File: src/rtl/yasac_pkg.sv
// Shared types and widths for the yasac test runner.
package yasac_pkg;

   localparam int PORT_W = 8;
   localparam int CNT_W  = 16;

   typedef enum logic [2:0] {
      ST_IDLE,
      ST_SETTLE,
      ST_START,
      ST_WAIT_LOW,
      ST_WAIT_HIGH,
      ST_POST,
      ST_DONE
   } state_e;

endpackage

File: src/rtl/yasac_runner_cnt.sv
// Loadable down-counter used for the SETTLE and POST dwell times.
module yasac_runner_cnt
   import yasac_pkg::*;
(
   input  logic             clk,
   input  logic             reset,
   input  logic             load_i,
   input  logic [CNT_W-1:0] load_val_i,
   input  logic             dec_i,
   output logic             zero_o
);

   logic [CNT_W-1:0] cnt_q, cnt_d;

   always_comb begin
      cnt_d = cnt_q;
      if (load_i)
         cnt_d = load_val_i;
      else if (dec_i && (cnt_q != '0))
         cnt_d = cnt_q - 1'b1;
   end

   always_ff @(posedge clk) begin
      if (reset)
         cnt_q <= '0;
      else
         cnt_q <= cnt_d;
   end

   assign zero_o = (cnt_q == '0);

endmodule

File: src/rtl/yasac_runner.sv
// Sequences one yasac processor run: settle, start pulse, wait for ready, capture ports.
// Define YASAC_RUNNER_TIMEOUT_EN to compile in the wait-state watchdog.
//
// state        | meaning
// ST_IDLE      | after reset, waiting for go
// ST_SETTLE    | dwell SETTLE_CYCLES before starting the processor
// ST_START     | one-cycle cpu_start pulse, cycle counter cleared
// ST_WAIT_LOW  | waiting for cpu_ready to drop (stale ready ignored)
// ST_WAIT_HIGH | waiting for cpu_ready to rise again
// ST_POST      | dwell POST_CYCLES before capturing the ports
// ST_DONE      | results held until the next go
module yasac_runner
   import yasac_pkg::*;
#(
   parameter int unsigned        SETTLE_CYCLES  = 3,
   parameter int unsigned        POST_CYCLES    = 5,
   parameter int unsigned        TIMEOUT_CYCLES = 1000,
   parameter logic [PORT_W-1:0]  EXPECT         = 8'h08
)(
   input  logic              clk,
   input  logic              reset,
   input  logic              go,
   output logic              cpu_start,
   input  logic              cpu_ready,
   input  logic [PORT_W-1:0] port00,
   input  logic [PORT_W-1:0] port01,
   output logic [PORT_W-1:0] res00,
   output logic [PORT_W-1:0] res01,
   output logic              busy,
   output logic              done,
   output logic              pass,
   output logic              timeout,
   output logic [15:0]       cycles
);

   localparam logic [CNT_W-1:0] SETTLE_LD = CNT_W'((SETTLE_CYCLES > 0) ? SETTLE_CYCLES - 1 : 0);
   localparam logic [CNT_W-1:0] POST_LD   = CNT_W'((POST_CYCLES > 0) ? POST_CYCLES - 1 : 0);

   // The watchdog shares the cycles counter, so its limit must fit in 16 bits.
   if (TIMEOUT_CYCLES > 32'h0000_FFFF) begin : g_bad_timeout
      $error("TIMEOUT_CYCLES exceeds the cycles counter range");
   end

   state_e            state_q, state_d;
   logic [PORT_W-1:0] res00_q, res00_d, res01_q, res01_d;
   logic              pass_q, pass_d;
   logic [15:0]       cycles_q, cycles_d;
   logic              cnt_load, cnt_dec, cnt_zero;
   logic [CNT_W-1:0]  cnt_load_val;
`ifdef YASAC_RUNNER_TIMEOUT_EN
   logic              timeout_q, timeout_d;
`endif

   yasac_runner_cnt u_cnt (
      .clk        (clk),
      .reset      (reset),
      .load_i     (cnt_load),
      .load_val_i (cnt_load_val),
      .dec_i      (cnt_dec),
      .zero_o     (cnt_zero)
   );

   always_comb begin
      state_d      = state_q;
      res00_d      = res00_q;
      res01_d      = res01_q;
      pass_d       = pass_q;
      cycles_d     = cycles_q;
      cnt_load     = 1'b0;
      cnt_load_val = SETTLE_LD;
      cnt_dec      = 1'b0;
`ifdef YASAC_RUNNER_TIMEOUT_EN
      timeout_d    = timeout_q;
`endif
      case (state_q)
         ST_IDLE, ST_DONE: begin
            if (go) begin
               pass_d   = 1'b0;
               cycles_d = '0;
`ifdef YASAC_RUNNER_TIMEOUT_EN
               timeout_d = 1'b0;
`endif
               if (SETTLE_CYCLES == 0) begin
                  state_d = ST_START;
               end else begin
                  state_d  = ST_SETTLE;
                  cnt_load = 1'b1;
               end
            end
         end
         ST_SETTLE: begin
            if (cnt_zero)
               state_d = ST_START;
            else
               cnt_dec = 1'b1;
         end
         ST_START: begin
            cycles_d = '0;
            state_d  = ST_WAIT_LOW;
         end
         ST_WAIT_LOW, ST_WAIT_HIGH: begin
            if (cycles_q != 16'hFFFF)
               cycles_d = cycles_q + 16'd1;
            // Ready detection takes priority over a watchdog expiring on the same edge.
            if ((state_q == ST_WAIT_HIGH) && cpu_ready) begin
               if (POST_CYCLES == 0) begin
                  res00_d = port00;
                  res01_d = port01;
                  pass_d  = (port00 == EXPECT);
                  state_d = ST_DONE;
               end else begin
                  state_d      = ST_POST;
                  cnt_load     = 1'b1;
                  cnt_load_val = POST_LD;
               end
            end
`ifdef YASAC_RUNNER_TIMEOUT_EN
            else if (({16'd0, cycles_q} + 32'd1) >= TIMEOUT_CYCLES) begin
               timeout_d = 1'b1;
               pass_d    = 1'b0;
               state_d   = ST_DONE;
            end
`endif
            else if ((state_q == ST_WAIT_LOW) && !cpu_ready) begin
               state_d = ST_WAIT_HIGH;
            end
         end
         ST_POST: begin
            if (cnt_zero) begin
               res00_d = port00;
               res01_d = port01;
               pass_d  = (port00 == EXPECT);
               state_d = ST_DONE;
            end else begin
               cnt_dec = 1'b1;
            end
         end
         default: state_d = ST_IDLE;
      endcase
   end

   always_ff @(posedge clk) begin
      if (reset) begin
         state_q  <= ST_IDLE;
         res00_q  <= '0;
         res01_q  <= '0;
         pass_q   <= 1'b0;
         cycles_q <= '0;
      end else begin
         state_q  <= state_d;
         res00_q  <= res00_d;
         res01_q  <= res01_d;
         pass_q   <= pass_d;
         cycles_q <= cycles_d;
      end
   end

`ifdef YASAC_RUNNER_TIMEOUT_EN
   always_ff @(posedge clk) begin
      if (reset)
         timeout_q <= 1'b0;
      else
         timeout_q <= timeout_d;
   end
   assign timeout = timeout_q;
`else
   assign timeout = 1'b0;
`endif

   assign cpu_start = (state_q == ST_START);
   assign busy      = (state_q != ST_IDLE) && (state_q != ST_DONE);
   assign done      = (state_q == ST_DONE);
   assign pass      = pass_q;
   assign cycles    = cycles_q;
   assign res00     = res00_q;
   assign res01     = res01_q;

endmodule

File: config.mk
export PLATFORM = asap7
export DESIGN_NAME = yasac_runner
export DESIGN_NICKNAME = d
export VERILOG_FILES = /design/src/rtl/yasac_pkg.sv /design/src/rtl/yasac_runner_cnt.sv /design/src/rtl/yasac_runner.sv
export SDC_FILE = /design/constraint.sdc
export NUM_CORES = 1
export LEC_CHECK = 0
export BUFFER_PORTS_ARGS = -buffer_cell BUFx2_ASAP7_75t_R
export CAP_MARGIN = 20
export CORE_MARGIN = 3
export CORE_UTILIZATION = 25
export CORNER = BC
export DETAILED_ROUTE_END_ITERATION = 12
export PLACE_DENSITY = 0.48
export SLEW_MARGIN = 20
export SYNTH_ARGS = -nofsm -noshare
export SYNTH_HDL_FRONTEND = slang
export SYNTH_SLANG_ARGS = --single-unit
File: constraint.sdc
# times in ps, capacitances in fF
create_clock -name clk -period 210 [get_ports clk]
set_clock_uncertainty 10 [all_clocks]
set_input_delay 21 -clock clk [delete_from_list [all_inputs] [get_ports clk]]
set_output_delay 21 -clock clk [all_outputs]
set_load 2 [all_outputs]
File: asap7_excerpts/config.mk
# Some lines of asap7/config.mk
# A value set with ?= is a default, which the design's own settings replace.
export DONT_USE_CELLS          = *x1p*_ASAP7* *xp*_ASAP7*
export DONT_USE_CELLS          += SDF* ICG*
export MIN_ROUTING_LAYER       ?= M2
export MIN_CLK_ROUTING_LAYER   ?= M4
export MAX_ROUTING_LAYER       ?= M7
File: asap7_excerpts/tech.lef
# Some lines of asap7/lef/asap7_tech_1x_201209.lef
LAYER M2
  TYPE ROUTING ;
  DIRECTION HORIZONTAL ;
  WIDTH 0.018 ;
  PITCH 0.045 0.036 ;
END M2
LAYER M3
  TYPE ROUTING ;
  DIRECTION VERTICAL ;
  PITCH 0.036 ;
  WIDTH 0.018 ;
END M3
LAYER M4
  TYPE ROUTING ;
  DIRECTION HORIZONTAL ;
  PITCH 0.048 ;
  WIDTH 0.024 ;
END M4
LAYER M5
  TYPE ROUTING ;
  DIRECTION VERTICAL ;
  PITCH 0.048 ;
  WIDTH 0.024 ;
END M5
LAYER M6
  TYPE ROUTING ;
  DIRECTION HORIZONTAL ;
  PITCH 0.064 ;
  WIDTH 0.032 ;
END M6
LAYER M7
  TYPE ROUTING ;
  DIRECTION VERTICAL ;
  PITCH 0.064 ;
  WIDTH 0.032 ;
  TYPE ROUTING ;
  DIRECTION VERTICAL ;
END M7
# Some lines of asap7/lef/asap7sc7p5t_28_R_1x_220121a.lef
SITE asap7sc7p5t
  CLASS CORE ;
  SIZE 0.054 BY 0.270 ;
END asap7sc7p5t
File: asap7_excerpts/setRC.tcl
# Some lines of asap7/setRC.tcl
# Resistance in kohm and capacitance in fF, per um of wire. Final timing uses extracted values instead.
set_layer_rc -layer M2 -resistance 4.62311E-02 -capacitance 1.84542E-01
set_layer_rc -layer M3 -resistance 3.63251E-02 -capacitance 1.53955E-01
set_layer_rc -layer M4 -resistance 2.03083E-02 -capacitance 1.89434E-01
set_layer_rc -layer M5 -resistance 1.93005E-02 -capacitance 1.71593E-01
set_layer_rc -layer M6 -resistance 1.18619E-02 -capacitance 1.76146E-01
set_layer_rc -layer M7 -resistance 1.25311E-02 -capacitance 1.47030E-01
set_wire_rc -signal -resistance 3.23151E-02 -capacitance 1.73323E-01
set_wire_rc -clock -resistance 5.13971E-02 -capacitance 1.44549E-01
File: asap7_excerpts/cells.lib
/* Excerpt of the cell library that the flow read, with its values unchanged. Cells: for some kinds
   of gate, the type with the most instances after synthesis of the first run. Some cells of the
   worst setup path after synthesis of the first run are included. Some of that path's arcs have
   their delay table, in full. The other tables are samples, cut to their first index points. Units
   and nominal conditions, the same in each file, are given once. Everything else is left out. */
/* asap7/lib/NLDM/asap7sc7p5t_AO_RVT_FF_nldm_211120.lib.gz */
library (asap7sc7p5t_AO_RVT_FF_nldm_211120) {
  delay_model : table_lookup;
  capacitive_load_unit (1,ff);
  leakage_power_unit : "1pW";
  time_unit : "1ps";
  voltage_unit : "1V";
  nom_temperature : 0;
  nom_voltage : 0.77;
  operating_conditions (PVT_0P77V_0C) {
    process : 1;
    temperature : 0;
    voltage : 0.77;
  }
  cell (AO21x1_ASAP7_75t_R) {
    area : 0.08748;
    leakage_power () {
      value : 82.0151;
    }
    pin (Y) {
      direction : output;
      function : "(A1 * A2) + (B)";
      max_capacitance : 46.08;
    }
    pin (A1) {
      direction : input;
      capacitance : 0.620008;
    }
    pin (A2) {
      direction : input;
      capacitance : 0.634173;
    }
    pin (B) {
      direction : input;
      capacitance : 0.634463;
    }
  }
}
/* asap7/lib/NLDM/asap7sc7p5t_INVBUF_RVT_FF_nldm_220122.lib.gz */
library (asap7sc7p5t_INVBUF_RVT_FF_nldm_211120) {
  cell (INVx1_ASAP7_75t_R) {
    area : 0.04374;
    leakage_power () {
      value : 32.6162;
    }
    pin (Y) {
      direction : output;
      function : "!A";
      max_capacitance : 46.08;
    }
    pin (A) {
      direction : input;
      capacitance : 0.683716;
    }
  }
}
/* asap7/lib/NLDM/asap7sc7p5t_OA_RVT_FF_nldm_211120.lib.gz */
library (asap7sc7p5t_OA_RVT_FF_nldm_211120) {
  cell (OA211x2_ASAP7_75t_R) {
    area : 0.11664;
    leakage_power () {
      value : 109.87;
    }
    pin (Y) {
      direction : output;
      function : "(A1 * B * C) + (A2 * B * C)";
      max_capacitance : 92.16;
    }
    pin (A1) {
      direction : input;
      capacitance : 0.541166;
    }
    pin (A2) {
      direction : input;
      capacitance : 0.570419;
    }
    pin (B) {
      direction : input;
      capacitance : 0.437017;
    }
    pin (C) {
      direction : input;
      capacitance : 0.447261;
    }
  }
}
/* asap7/lib/NLDM/asap7sc7p5t_SIMPLE_RVT_FF_nldm_211120.lib.gz */
library (asap7sc7p5t_SIMPLE_RVT_FF_nldm_250407) {
  lu_table_template (delay_template_7x7) {
    variable_1 : input_net_transition;
    variable_2 : total_output_net_capacitance;
  }
  cell (AND2x2_ASAP7_75t_R) {
    area : 0.08748;
    pin (Y) {
      direction : output;
      function : "(A * B)";
      max_capacitance : 92.16;
      timing () {
        related_pin : "B";
        timing_sense : positive_unate;
        timing_type : combinational;
        cell_rise (delay_template_7x7) {
          index_1 ("5, 10, 20, 40, 80, 160, 320");
          index_2 ("1.44, 2.88, 5.76, 11.52, 23.04, 46.08, 92.16");
          values ( \
            "14.5526, 17.064, 21.3821, 29.3052, 44.6323, 75.0805, 135.871", \
            "16.0074, 18.5079, 22.8394, 30.7643, 46.0984, 76.553, 137.348", \
            "18.674, 21.1732, 25.5252, 33.439, 48.7714, 79.2408, 140.036", \
            "22.2, 24.7497, 29.1523, 37.1895, 52.5519, 83.0027, 143.811", \
            "26.787, 29.3834, 33.8191, 41.8233, 57.2419, 87.7866, 148.593", \
            "32.2677, 35.0826, 39.6322, 47.6557, 62.9111, 93.4601, 154.605", \
            "38.3376, 41.5458, 46.4652, 54.6509, 69.957, 100.328, 161.188" \
          );
        }
      }
    }
    pin (A) {
      direction : input;
      capacitance : 0.565527;
    }
    pin (B) {
      direction : input;
      capacitance : 0.577011;
    }
  }
}
/* asap7/lib/NLDM/asap7sc7p5t_SEQ_RVT_FF_nldm_220123.lib */
library (asap7sc7p5t_SEQ_RVT_FF_nldm_220123) {
  lu_table_template (delay_template_7x7) {
    variable_1 : input_net_transition;
    variable_2 : total_output_net_capacitance;
  }
  power_lut_template (passive_power_template_7x1) {
    variable_1 : input_transition_time;
  }
  cell (DFFHQNx1_ASAP7_75t_R) {
    area : 0.2916;
    leakage_power () {
      value : 150.698;
    }
    pin (QN) {
      direction : output;
      function : "IQN";
      max_capacitance : 46.08;
      timing () {
        related_pin : "CLK";
        timing_sense : non_unate;
        timing_type : rising_edge;
        cell_rise (delay_template_7x7) {
          index_1 ("5, 10, 20, 40, 80, 160, 320");
          index_2 ("0.72, 1.44, 2.88, 5.76, 11.52, 23.04, 46.08");
          values ( \
            "33.7549, 37.0862, 42.5329, 51.6495, 67.6078, 98.0141, 158.312", \
            "35.3278, 38.6193, 44.0722, 53.2093, 69.1807, 99.5755, 159.863", \
            "37.8917, 41.225, 46.6707, 55.7888, 71.7458, 102.15, 162.447", \
            "41.5975, 44.9369, 50.3807, 59.4977, 75.4545, 105.863, 166.15", \
            "46.4214, 49.7606, 55.2055, 64.3239, 80.2705, 110.691, 170.977", \
            "52.6827, 56.0193, 61.4665, 70.5944, 86.5556, 116.977, 177.287", \
            "60.1412, 63.481, 68.9239, 78.0464, 94.0076, 124.42, 184.711" \
          );
        }
      }
    }
    pin (CLK) {
      direction : input;
      capacitance : 0.52201;
      internal_power () {
        when : "(!D * !QN)";
        fall_power (passive_power_template_7x1) {
          index_1 ("5, 10");
          values ( \
            "0.729938, 0.724046" \
          );
        }
      }
    }
    pin (D) {
      direction : input;
      capacitance : 0.62135;
    }
    ff (IQN,IQNN) {
      clocked_on : "CLK";
      next_state : "!D";
    }
  }
}
; ---- Word level (Yosys, flattened, before mapping)
; Index checks and enable logic that the tools add are counted.
; Widths: inputs -> output; s select.
[totals]
word_cells = 62
in_bits = 20
regBits = 52
[op_classes]
n_reduce_logical = 19
muxes = 21
n_addsub = 2
eq_ne = 14
[ops]
columns = op, n
row1 = $mux 16, 4
row2 = $pmux 16 s3, 1
row3 = $mux 3, 7
row4 = $add 16x1->16 const B, 1
row5 = $logic_not 16->1, 1
row6 = $ne 16x16->1 const B, 1
row7 = $reduce_bool 16->1, 1
row8 = $sub 16x1->16 const B, 1
row9 = $pmux 3 s5, 1
row10 = $eq 3x3->1 const B, 3
row11 = $eq 8x4->1 const B, 1
row12 = $ne 2x2->1 const B, 4
row13 = $eq 3x2->1 const B, 2
row14 = $mux 1, 6
row15 = $ne 3x3->1 const B, 2
row16 = $reduce_and 3->1, 2
row17 = $reduce_bool 3->1, 2
row18 = $reduce_or 2->1, 3
row19 = $logic_and 1x1->1, 4
row20 = $pmux 1 s2, 2
row21 = $reduce_and 4->1, 1
row22 = $reduce_bool 2->1, 2
row23 = $eq 3x1->1 const B, 1
row24 = $logic_not 3->1, 1
row25 = 2 further kinds, 2

; ---- Depth between registers and ports, before layout
; Gate-level depths: netlist of the first run.
[depth]
word_depth = 6
depth_mapped = 7
mapped_depth_nobuf = 5

; ---- Cells and area by module
; Synthesis of the first run repeated with hierarchy kept, for this count alone.
[unflattened]
hier_cells = 385
area_unflattened_um2 = 47.502
[modules_own_cells]
columns = mod, seq_area_each_um2, cells_each, instances, area_each_um2
row1 = yasac_runner, 10.498, 242, 1, 29.816
row2 = yasac_runner_cnt, 4.666, 143, 1, 17.686

; ---- Least setup slack after synthesis of the first run
; No wires, ideal clock.
[synth_timing]
kind = register to register
startpoint = register u_cnt.cnt_q[6]
endpoint = register u_cnt.cnt_q[14]
t_arrival_ps = 180.2
stages_incl_launch_ff = 6
setup_ps = 15.0
t_required_ps = 185.0
setup_slack_ps = 4.8
path_buffers = 0
cell_sequence = DFFHQNx1 -> AND4x1 -> AND4x1 -> AND5x1 -> XNOR2x2 -> AND2x2
[synth_via]
elab_chain_len = 5
elab_cells_between_ends = 9
classes_between = add/sub: 1 / mux: 4 / reduce/logical: 4
[synth_rtl]
columns = item, line_no
row1 = start: declaration, yasac_runner_cnt.sv:13  ; logic [CNT_W-1:0] cnt_q, cnt_d;
row2 = start signal: assignment, yasac_runner_cnt.sv:27  ; cnt_q <= cnt_d;
row3 = branches (longest 5 deep; another with $sub 16x1->16), --
; Several ways; the timed one is not identified. The select of a mux whose other input is x is not followed.
; A chain may end at the register's enable or synchronous reset.

; ---- Worst setup path in the final report of the first run
[layout_timing]
startpoint = register u_cnt.cnt_q[2]
endpoint = register res01_q[1], in the netlist res01[1]
[layout_via]
elab_chain_len = 2
[layout_rtl]
columns = item, line_no
row1 = $logic_not 16->1, yasac_runner_cnt.sv:30  ; assign zero_o = (cnt_q == '0);
row2 = $reduce_and 2->1 (no line), --
row3 = end signal: assignment, yasac_runner.sv:152  ; res01_q <= res01_d;
row4 = end: declaration, yasac_runner.sv:45  ; logic [PORT_W-1:0] res00_q, res00_d, res01_q, res01_d;
; Every way passes these cells.

; ---- Use of the excerpt's cells after synthesis of the first run
[synth_cell_usage]
columns = lib_cell, n, area_um2
row1 = DFFHQNx1, 52, 15.163
row2 = INVx1, 44, 1.925
row3 = OA211x2, 22, 2.566
row4 = AO21x1, 22, 1.925
row5 = AND2x2, 11, 0.962
row6 = other types (36), 180, 19.318
row7 = all cells, 331, 41.859

; ---- Worst setup path after synthesis of the first run, arc by arc
; No wires, ideal clock.
[synth_launch]
kind = register to register
launch_clk_at_ps = 0.0
[synth_path_arcs]
columns = lib_cell, arc, edges, input_transition_ps, output_load_fF, arc_delay_ps
row1 = DFFHQNx1, CLK->QN, rise->rise, 0.0, 4.20, 45.2
row2 = AND4x1, C->Y, rise->rise, 33.3, 2.59, 31.7
row3 = AND4x1, D->Y, rise->rise, 21.7, 3.06, 31.5
row4 = AND5x1, E->Y, rise->rise, 24.2, 2.09, 35.1
row5 = XNOR2x2, B->Y, rise->rise, 20.3, 0.58, 23.1
row6 = AND2x2, B->Y, rise->rise, 6.7, 0.62, 13.6
[synth_path_end]
t_arrival_ps = 180.2
t_required_ps = 185.0
setup_slack_ps = 4.8

==> flow_summary_export.csv, run 1 <==
group,metric,value,unit
detailed_routing,vias_per_cell,6.23,
logic_synthesis,synth_warnings,1,
worst_setup_path,worst_path_dominant_cell_family,"simple AND/OR/NAND/NOR gates",
logic_synthesis,most_common_flop_cell_mapped_by_yosys,"DFFHQNx1",
logic_synthesis,synth.lib_cells_used.distinct,41,
worst_setup_path,required_time_of_the_worst_setup_path,238,ps
die,dieArea,359,um^2
sta,setup-violations-final,0,
detailed_routing,drc,0,
logic_synthesis,synthesis.area_per_instance,0.126,um^2
worst_setup_path,crit_path_max_incr_delay,44,ps
power,leakage,37.9,nW
power,power.share.sequential,38.4,%
placement,gp_routability_congestion,0.529,
worst_setup_path,critical-path-slowest-cell,"DFFHQNx1",
final_layout,multi_input_gate_area_in_the_final_layout,22.8,um^2
final_layout,utilization,33.1,%
worst_hold_path,hold_start,"reset",
sta,timing.max_slew.rel_slack,75.8,%
status,run_status,"completed",
detailed_routing,final_antenna_net_count,0,
clock_tree,cts_tree,"built",
worst_setup_path,crit_chain,"AND4x1 > AND4x2 > BUFx3 > AO21x1 > OA211x2",
worst_setup_path,timing.reg2reg.worst_path_depth,5,
die,core-area,164,um^2
worst_setup_path,setup.worst_path.class,"reg2reg",
logic_synthesis,asyncSetResetFlopFracSynth,0,%
die,io_pins,57,
logic_synthesis,netlist_instances,331,
detailed_routing,drt_pass1_iterations,3,
sta,timing.final.crit_period,203,ps
die,placement_rows,47,
clock_tree,cts-root-buf,"BUFx4",
placement,place.port_buffers,55,
logic_synthesis,seq_area_frac_synth,36.2,%
worst_setup_path,timing.critical_path.from_type,"flip-flop",
worst_setup_path,regToRegStartpoint,"u_cnt.cnt_q[2]",
global_routing,grt_max_degree,25,
detailed_routing,avgRoutedWirePerCell,1.96,um
global_routing,grt_first_pass_wirelength,1690,um
worst_setup_path,r2r_slack,7,ps
logic_synthesis,synth.top_cells.by_area,"DFFHQNx1 36%, OA211x2 6.1%, AO21x1 4.6%",
die,starting_density_of_the_core,25.6,%
clock_tree,cts-buffers-inserted,5,
detailed_routing,vias,3403,
logic_synthesis,netlist.area_leader.share,36.2,%
power,power_frac_clock,22.1,%
power,power.combinational.fraction,39.4,%
flow_run,max_cap_viol_count,0,
detailed_routing,finalWirelength,1070,um
worst_setup_path,critical_path.n_buffers_inverters,1,
sta,timing_worst_slew_pin_value,77.5,ps
sta,rsz0062_at_grt,"false",
die,die_y,18.9,um
worst_hold_path,holdPathEnd,"cycles[11]",
die,die_w,18.9,um
final_layout,antenna_cells,0,
clock_tree,clkTransAtPathRegs,24,ps
sta,final.setup.tns,0,ps
worst_hold_path,timing.hold.worst_path_depth,3,
worst_setup_path,setup_crit_end_kind,"flip-flop",
logic_synthesis,synth.cell_area,41.9,um^2
global_routing,grt_pass1_vias,3231,
global_routing,grt.overflow.total,0,
sta,drv_slew,0,
sta,period_utilization,96.9,%
power,ir_drop,5.55,mV
sta,finalHoldViolCount,0,
sta,max_freq,4.92,GHz
worst_setup_path,critPathArrivalTime,232,ps
final_layout,nets,471,
final_layout,final-seq-area,15.2,um^2
power,power_density,19900,mW/mm^2
power,power.net_switching,0.000382,W
power,p_int,0.000701,W
logic_synthesis,syn-num-nets,351,
worst_setup_path,worstReg2RegEnd,"res01[1]",
clock_tree,cts-htree-levels,2,
logic_synthesis,synth_top_area_cell,"DFFHQNx1",
final_layout,post_route_cells_drive_above_1_share,49.6,%
global_routing,gr-usage-all-layers,3.59,%
clock_tree,clk_latency,46,ps
logic_synthesis,postSynthRegisterBits,52,
power,power.switching_fraction,35.3,%
final_layout,fillCellCount,761,
clock_tree,cts.sinks,52,
worst_hold_path,hold_class,"in2reg",
clock_tree,clk_path_buf_depth,2,
detailed_routing,drt_iter0_drc,81,
placement,dp_hpwl,818,um
worst_setup_path,cp_max_fo,11,
final_layout,relative_area_change_from_synthesis_to_final_layout,29.7,%
cell usage after synthesis, types with 10 or more instances:
cell type and count:
AND4x1 10, INVx1 44, AND2x2 11, OA211x2 22
DFFHQNx1 52, OR3x1 13, OA21x2 16, AO21x1 22
OR4x1 12, OR2x2 12, BUFx2 12, NOR2x1 17
AND3x1 16
worst register-to-register path, stage by stage (launching register included):
cell and delay (ps):
DFFHQNx1 44, AND4x1 34, AND4x2 43, BUFx3 28, AO21x1 18, OA211x2 19
kinds of logic (layout without fill, tap and decap cells):
kind of cell              Yosys count  in the layout  share of synthesized area (%)
AOI/OAI and AO/OA                  90             90                           24.8
buffers and inverters              66            187                           9.37
DFF                                52             52                           36.2
xor gates and xnor gates            7              7                           2.68
other                               1              1                          0.104
and+or+nand+nor                   115            115                           26.8
registers in the layout, indices dropped and copies added (netlist names):
name,count
cycles,16
pass,1
res00,8
res01,8
state_q,3
u_cnt.cnt_q,16
repair_timing:
action | in CTS | in global routing
hold buffers | 35 | 0
setup endpoints to repair | 0 | 22
setup buffers | 0 | 1
gates resized for setup | 0 | 4
hold endpoints to repair | 19 | 0
cells in the final DEF, fill, tap and decap left out, types with 3 or more instances in the layout:
cell,count
AO21x1,22
NAND2x1,6
NOR2x1,17
AOI21x1,4
AND2x2,11
OR4x1,11
OAI22x1,4
AND5x1,5
BUFx6f,3
BUFx4,5
DFFHQNx1,52
BUFx2,90
AND4x1,10
OA211x2,22
XNOR2x2,5
OA21x2,16
AOI211x1,7
BUFx3,40
AND3x1,16
OR3x1,13
OR2x2,12
AO32x1,3
INVx1,44
OAI21x1,7
worst max path at each step:
stage / to / cells past startpoint / from / slack (ps)
after floorplan: u_cnt.cnt_q[14] / 5 / u_cnt.cnt_q[6] / 5
after global placement: res01[1] / 4 / u_cnt.cnt_q[2] / 2
after detailed placement: res00[0] / 4 / u_cnt.cnt_q[2] / 0.9
after CTS: busy / 4 / state_q[2] / 0.3
after global routing: cycles[9] / 6 / state_q[0] / 0.02
final: res01[1] / 5 / u_cnt.cnt_q[2] / 7
per-layer routing:
metal | wire length [um] | GRT usage [%]
M7 | 0 | 0
M6 | 0 | 0
M5 | 43 | 1.13
M4 | 100 | 1.93
M3 | 495 | 6.91
M2 | 428 | 7.51
through the flow:
step	total power (W)	worst slack [ps]	hold slack (ps)	instance area, um^2	cells
finish	0.00108	6.61	0.0109	54.3	546
global route	0.00112	0.0200	2.22	54.3	546
CTS	0.00108	0.263	0.158	54.1	545
detailed placement	0.000840	0.949	30.0	50.5	502
global placement	0.000840	1.98	29.8	50.5	502
floorplan	0.000763	4.75	17.9	41.9	331
power by group through the flow:
stage,Clock (W),Combinational (W),Sequential [W]
final,0.000239,0.000427,0.000416
after global routing,0.000253,0.000450,0.000417
after floorplan,0,0.000328,0.000435
after global placement,0,0.000408,0.000432
after CTS,0.000245,0.000424,0.000416
after detailed placement,0,0.000408,0.000432
final cells by class:
cell class / count / share of cell area (%)
clock buffers: 7 / 1.58
clock inverters: 1 / 0.215
inverters: 46 / 3.79
multi-input cells: 212 / 42.0
flip-flops and latches: 52 / 27.9
well taps: 94 / 5.05
tie cells: 1 / 0.0806
repair buffers: 133 / 19.3
Power figures use the tool's default switching activity.
==> inputs of run 2 (changes only) <==
Settings changed: HOLD_SLACK_MARGIN set to 15.0.
==> run 2 against run 1 <==
Against the previous run:
- fmax about the same
- clock power about the same
- largest power group unchanged
- first-iteration DRC count decreased by 19%
- utilization grew 0.93 points
- critical endpoint unchanged
==> flow_summary_export.csv, run 2 (synthesis results as in run 1) <==
group,metric,value,unit
status,run_status,"completed",
final_layout,fillCellCount,752,
detailed_routing,vias,3501,
worst_setup_path,critPathArrivalTime,232,ps
clock_tree,cts-htree-levels,2,
clock_tree,cts.sinks,52,
power,power_density,19600,mW/mm^2
clock_tree,clk_latency,46,ps
clock_tree,cts-buffers-inserted,5,
final_layout,layout_commonest_cell,"BUFx2",
sta,final.setup.tns,0,ps
final_layout,relative_area_change_from_synthesis_to_final_layout,33.3,%
placement,place.port_buffers,55,
power,leakage,38.9,nW
worst_setup_path,setup_crit_end_kind,"flip-flop",
worst_hold_path,hold_class,"in2reg",
global_routing,gr-usage-all-layers,3.66,%
sta,drv_slew,0,
die,placement_rows,47,
global_routing,grt_pass1_vias,3355,
die,die_y,18.9,um
clock_tree,cts-root-buf,"BUFx4",
sta,timing_worst_slew_pin_value,77.0,ps
sta,setup-violations-final,0,
sta,timing.final.crit_period,203,ps
worst_setup_path,required_time_of_the_worst_setup_path,238,ps
final_layout,multi_input_gate_area_in_the_final_layout,22.8,um^2
detailed_routing,drt_iter0_drc,66,
power,ir_drop,5.55,mV
sta,finalHoldViolCount,0,
die,core-area,164,um^2
detailed_routing,vias_per_cell,6.17,
worst_setup_path,setup.worst_path.class,"reg2reg",
sta,max_freq,4.91,GHz
die,io_pins,57,
final_layout,post_route_design_area,55.8,um^2
die,dieArea,359,um^2
sta,rsz0062_at_grt,"false",
detailed_routing,detailroute.wirelength.m4,106,um
final_layout,antenna_cells,0,
global_routing,grt_max_degree,25,
die,starting_density_of_the_core,25.6,%
flow_run,max_cap_viol_count,0,
detailed_routing,finalWirelength,1090,um
detailed_routing,route.m3.wl,498,um
placement,placed_cell_area,50.5,um^2
final_layout,nets,492,
detailed_routing,drc,0,
detailed_routing,final_antenna_net_count,0,
die,die_w,18.9,um
placement,dp_hpwl,818,um
sta,period_utilization,96.9,%
final_layout,post_route_cells_drive_above_1_share,51.8,%
worst_setup_path,cp_max_fo,11,
placement,gp_routability_congestion,0.529,
detailed_routing,avgRoutedWirePerCell,1.92,um
power,design_power_total,0.00109,W
global_routing,grt.overflow.total,0,
clock_tree,cts_tree,"built",
final_layout,most-common-layout-cells,"111 x BUFx2, 52 x DFFHQNx1, 44 x INVx1",
final_layout,utilization,34.1,%
final_layout,final-seq-area,15.2,um^2
global_routing,grt_first_pass_wirelength,1720,um
clock_tree,clkTransAtPathRegs,23,ps
worst_setup_path,timing.critical_path.from_type,"flip-flop",
sta,timing.max_slew.rel_slack,75.9,%
detailed_routing,wl_m2,434,um
clock_tree,clk_path_buf_depth,2,
detailed_routing,drt_pass1_iterations,3,
run 2: cell types whose count changed in the layout (fill, tap and decap cells not counted), sizes merged:
cell	previous run	this run
BUF	140	161
run 2: stage by stage:
step,setup slack [ps],hold slack [ps],std cells
2_1_floorplan,4.75,17.9,331
3_3_place_gp,1.98,29.8,502
3_5_place_dp,0.949,30.0,502
4_1_cts,0.263,15.1,566
5_1_grt,0.0200,16.8,567
6_report,6.53,16.3,567
run 2: cell type report:
cell class              instances  share of cell area (%)
multi-input cells             212                    40.9
flip-flops and latches         52                    27.2
repair buffers                154                    21.6
well taps                      94                    4.91
inverters                      46                    3.68
clock buffers                   7                    1.54
clock inverters                 1                   0.209
tie cells                       1                  0.0784
run 2: report_power, final:
part	internal (W)	total [W]	leakage, nW	switching (W)
logic	0.000198	0.000436	29.5	0.000238
clock network	0.000106	0.000239	0.794	0.000133
registers	0.000403	0.000416	8.56	0.0000127
run 2: path summary, 6_finish.rpt:
path / start / to / slack, ps / cells past startpoint
worst min-delay path: port00[0] / pass / 16 / 6
worst max register to register: u_cnt.cnt_q[2] / res01[1] / 7 / 5
worst max-delay path: u_cnt.cnt_q[2] / res01[1] / 7 / 5
worst min register to register: cycles[15] / cycles[15] / 30 / 1
run 2: repair_timing:
| item | in CTS | in global routing |
|---|---|---|
| setup buffers | 0 | 1 |
| hold endpoints to repair | 27 | 0 |
| endpoints found under the setup margin | 0 | 22 |
| hold buffers | 56 | 0 |
| resized for setup | 0 | 4 |
run 2: layer usage:
metal	GRT usage, %	up-vias	share of wire (%)
M1	-	1445	-
M2	7.65	1872	40
M3	6.92	147	46
M4	2.00	37	9.7
M5	1.33	0	4.8
M6	0	0	0
M7	0	-	0
run 2: critical path, stage by stage (launching register included):
cell and delay [ps]:
DFFHQNx1 44, AND4x1 34, AND4x2 43, BUFx3 26, AO21x1 16, OA211x2 19
==> inputs of run 3 (changes only) <==
Settings changed: MAX_ROUTING_LAYER set to M5.
==> run 3 against run 2 <==
Against the previous run:
- clock power is 23% higher
- global-route usage is 1.2 points higher
- critical endpoint is now res01[5]
- sequential cell count stayed put
- wire length is 0.92% higher
- final cell count is 0.71% higher
- worst hold slack better by 0.67 ps
- highest routed layer unchanged
==> flow_summary_export.csv, run 3 (synthesis results as in run 1) <==
group,metric,value,unit
die,core-area,164,um^2
worst_hold_path,hold_class,"in2reg",
die,starting_density_of_the_core,25.6,%
die,die_y,18.9,um
detailed_routing,avgRoutedWirePerCell,1.93,um
final_layout,layout_commonest_cell,"BUFx2",
worst_setup_path,crit_path_max_incr_delay,44,ps
worst_setup_path,r2r_slack,7,ps
sta,drv_slew,0,
worst_setup_path,critical_path.n_buffers_inverters,1,
global_routing,gr-usage-all-layers,4.87,%
worst_hold_path,timing.hold.worst_path_depth,6,
status,run_status,"completed",
sta,max_freq,4.92,GHz
worst_setup_path,setup_crit_end_kind,"flip-flop",
placement,dp_slack,-1.20,ps
sta,timing_worst_slew_pin_value,83.3,ps
final_layout,post_route_cells_drive_above_1_share,52.2,%
placement,dp_hpwl,821,um
die,die_w,18.9,um
sta,rsz0062_at_grt,"false",
final_layout,fillCellCount,768,
final_layout,utilization,34.5,%
sta,timing.final.ws_setup,6.60,ps
final_layout,antenna_cells,0,
final_layout,most-common-layout-cells,"111 x BUFx2, 52 x DFFHQNx1, 46 x BUFx3",
sta,timing.max_slew.rel_slack,74.0,%
worst_hold_path,holdPathEnd,"state_q[1]",
global_routing,grt.overflow.total,0,
worst_setup_path,critPathArrivalTime,232,ps
sta,finalHoldViolCount,0,
final_layout,nets,496,
clock_tree,cts.sinks,52,
detailed_routing,drt_pass1_iterations,2,
final_layout,post_route_design_area,56.6,um^2
sta,setup-violations-final,0,
detailed_routing,vias,3538,
detailed_routing,vias_per_cell,6.20,
detailed_routing,final_antenna_net_count,0,
worst_setup_path,timing.critical_path.from_type,"flip-flop",
placement,gp_routability_congestion,0.553,
sta,hold_slack,17.0,ps
global_routing,grt_pass1_vias,3381,
worst_setup_path,critical_path_cell_count,5,
placement,place.port_buffers,55,
detailed_routing,finalWirelength,1100,um
clock_tree,cts_tree,"built",
power,design_power_total,0.00115,W
power,power_density,20300,mW/mm^2
worst_setup_path,critical-path-slowest-cell,"DFFHQNx1",
worst_hold_path,hold_start,"cpu_ready",
global_routing,grt_max_degree,25,
die,io_pins,57,
flow_run,max_cap_viol_count,0,
worst_setup_path,crit_chain,"AND4x1 > AND4x2 > BUFx3 > AO21x1 > OA211x2",
detailed_routing,drt_iter0_drc,85,
worst_setup_path,required_time_of_the_worst_setup_path,239,ps
clock_tree,cts-htree-levels,2,
sta,period_utilization,96.9,%
clock_tree,clk_path_buf_depth,2,
clock_tree,clkTransAtPathRegs,24,ps
worst_setup_path,regToRegStartpoint,"u_cnt.cnt_q[2]",
clock_tree,clk_latency,47,ps
worst_setup_path,timing.reg2reg.worst_path_depth,5,
die,placement_rows,47,
power,leakage,39.4,nW
power,ir_drop,5.42,mV
clock_tree,cts-root-buf,"BUFx4",
clock_tree,cts-buffers-inserted,5,
final_layout,relative_area_change_from_synthesis_to_final_layout,35.1,%
worst_setup_path,worstReg2RegEnd,"res01[5]",
global_routing,grt_first_pass_wirelength,1730,um
die,dieArea,359,um^2
worst_setup_path,setup.worst_path.class,"reg2reg",
worst_setup_path,worst_path_dominant_cell_family,"simple AND/OR/NAND/NOR gates",
placement,placed_cell_area,50.7,um^2
sta,timing.final.crit_period,203,ps
worst_setup_path,cp_max_fo,11,
detailed_routing,drc,0,
==> run 3: cell count changes in the layout (fill, tap and decap cells not counted) <==
cell          previous run  this run
INVx6                    1         0
BUFx3                   40        46
BUFx24                   0         1
BUFx6f                   3         1
BUFx4f                   1         0
CKINVDCx5p33             0         1
==> run 3: worst register-to-register path, stage by stage, from the launching register on <==
cell and delay (ps):
DFFHQNx1 44, AND4x1 34, AND4x2 43, BUFx3 28, AO21x1 17, OA211x2 19
==> run 3: cell type report <==
cell class	instances	area [um^2]	area share, %
Tie cell	1	0.0437	0.0773
Sequential cell	52	15.2	26.8
Tap cell	94	2.74	4.85
Multi-Input combinational cell	212	22.8	40.3
Timing Repair Buffer	158	12.3	21.7
Clock inverter	1	0.321	0.567
Clock buffer	7	1.18	2.09
Inverter	46	2.06	3.63
==> run 3: worst max path at each step <==
stage	slack, ps	startpoint	endpoint
final	7	u_cnt.cnt_q[2]	res01[5]
after CTS	1	cycles[3]	cycles[9]
after detailed placement	-1	u_cnt.cnt_q[2]	res01[0]
after floorplan	5	u_cnt.cnt_q[6]	u_cnt.cnt_q[14]
after global placement	2	u_cnt.cnt_q[2]	res01[7]
after global routing	0.2	u_cnt.cnt_q[2]	pass
==> run 3: timing repair <==
action	4_1_cts	5_1_grt
hold buffers	57	0
gates resized for setup	0	3
hold endpoints to repair	29	0
endpoints found under the setup margin	1	22
setup buffers	1	0
==> run 3: report_power, final <==
group          switching [W]  internal [W]
Sequential         0.0000124      0.000403
Combinational       0.000237      0.000202
Clock               0.000136      0.000158
==> run 3: layer usage <==
metal  track usage (%)  share of wire, %  vias up  wire length (um)
M4                1.85               8.6       38                95
M2                7.67                40     1886               437
M5                1.51               4.8        0                53
M6                   -                 0        0                 0
M1                   -                 -     1453                 -
M3                7.24                47      161               516
M7                   -                 0        -                 0
==> run 3: through the flow <==
| step | std cells | setup TNS (ps) |
|---|---|---|
| floorplan | 331 | 0 |
| global placement | 505 | 0 |
| detailed placement | 505 | -8.76 |
| CTS | 571 | 0 |
| global route | 571 | 0 |
| finish | 571 | 0 |
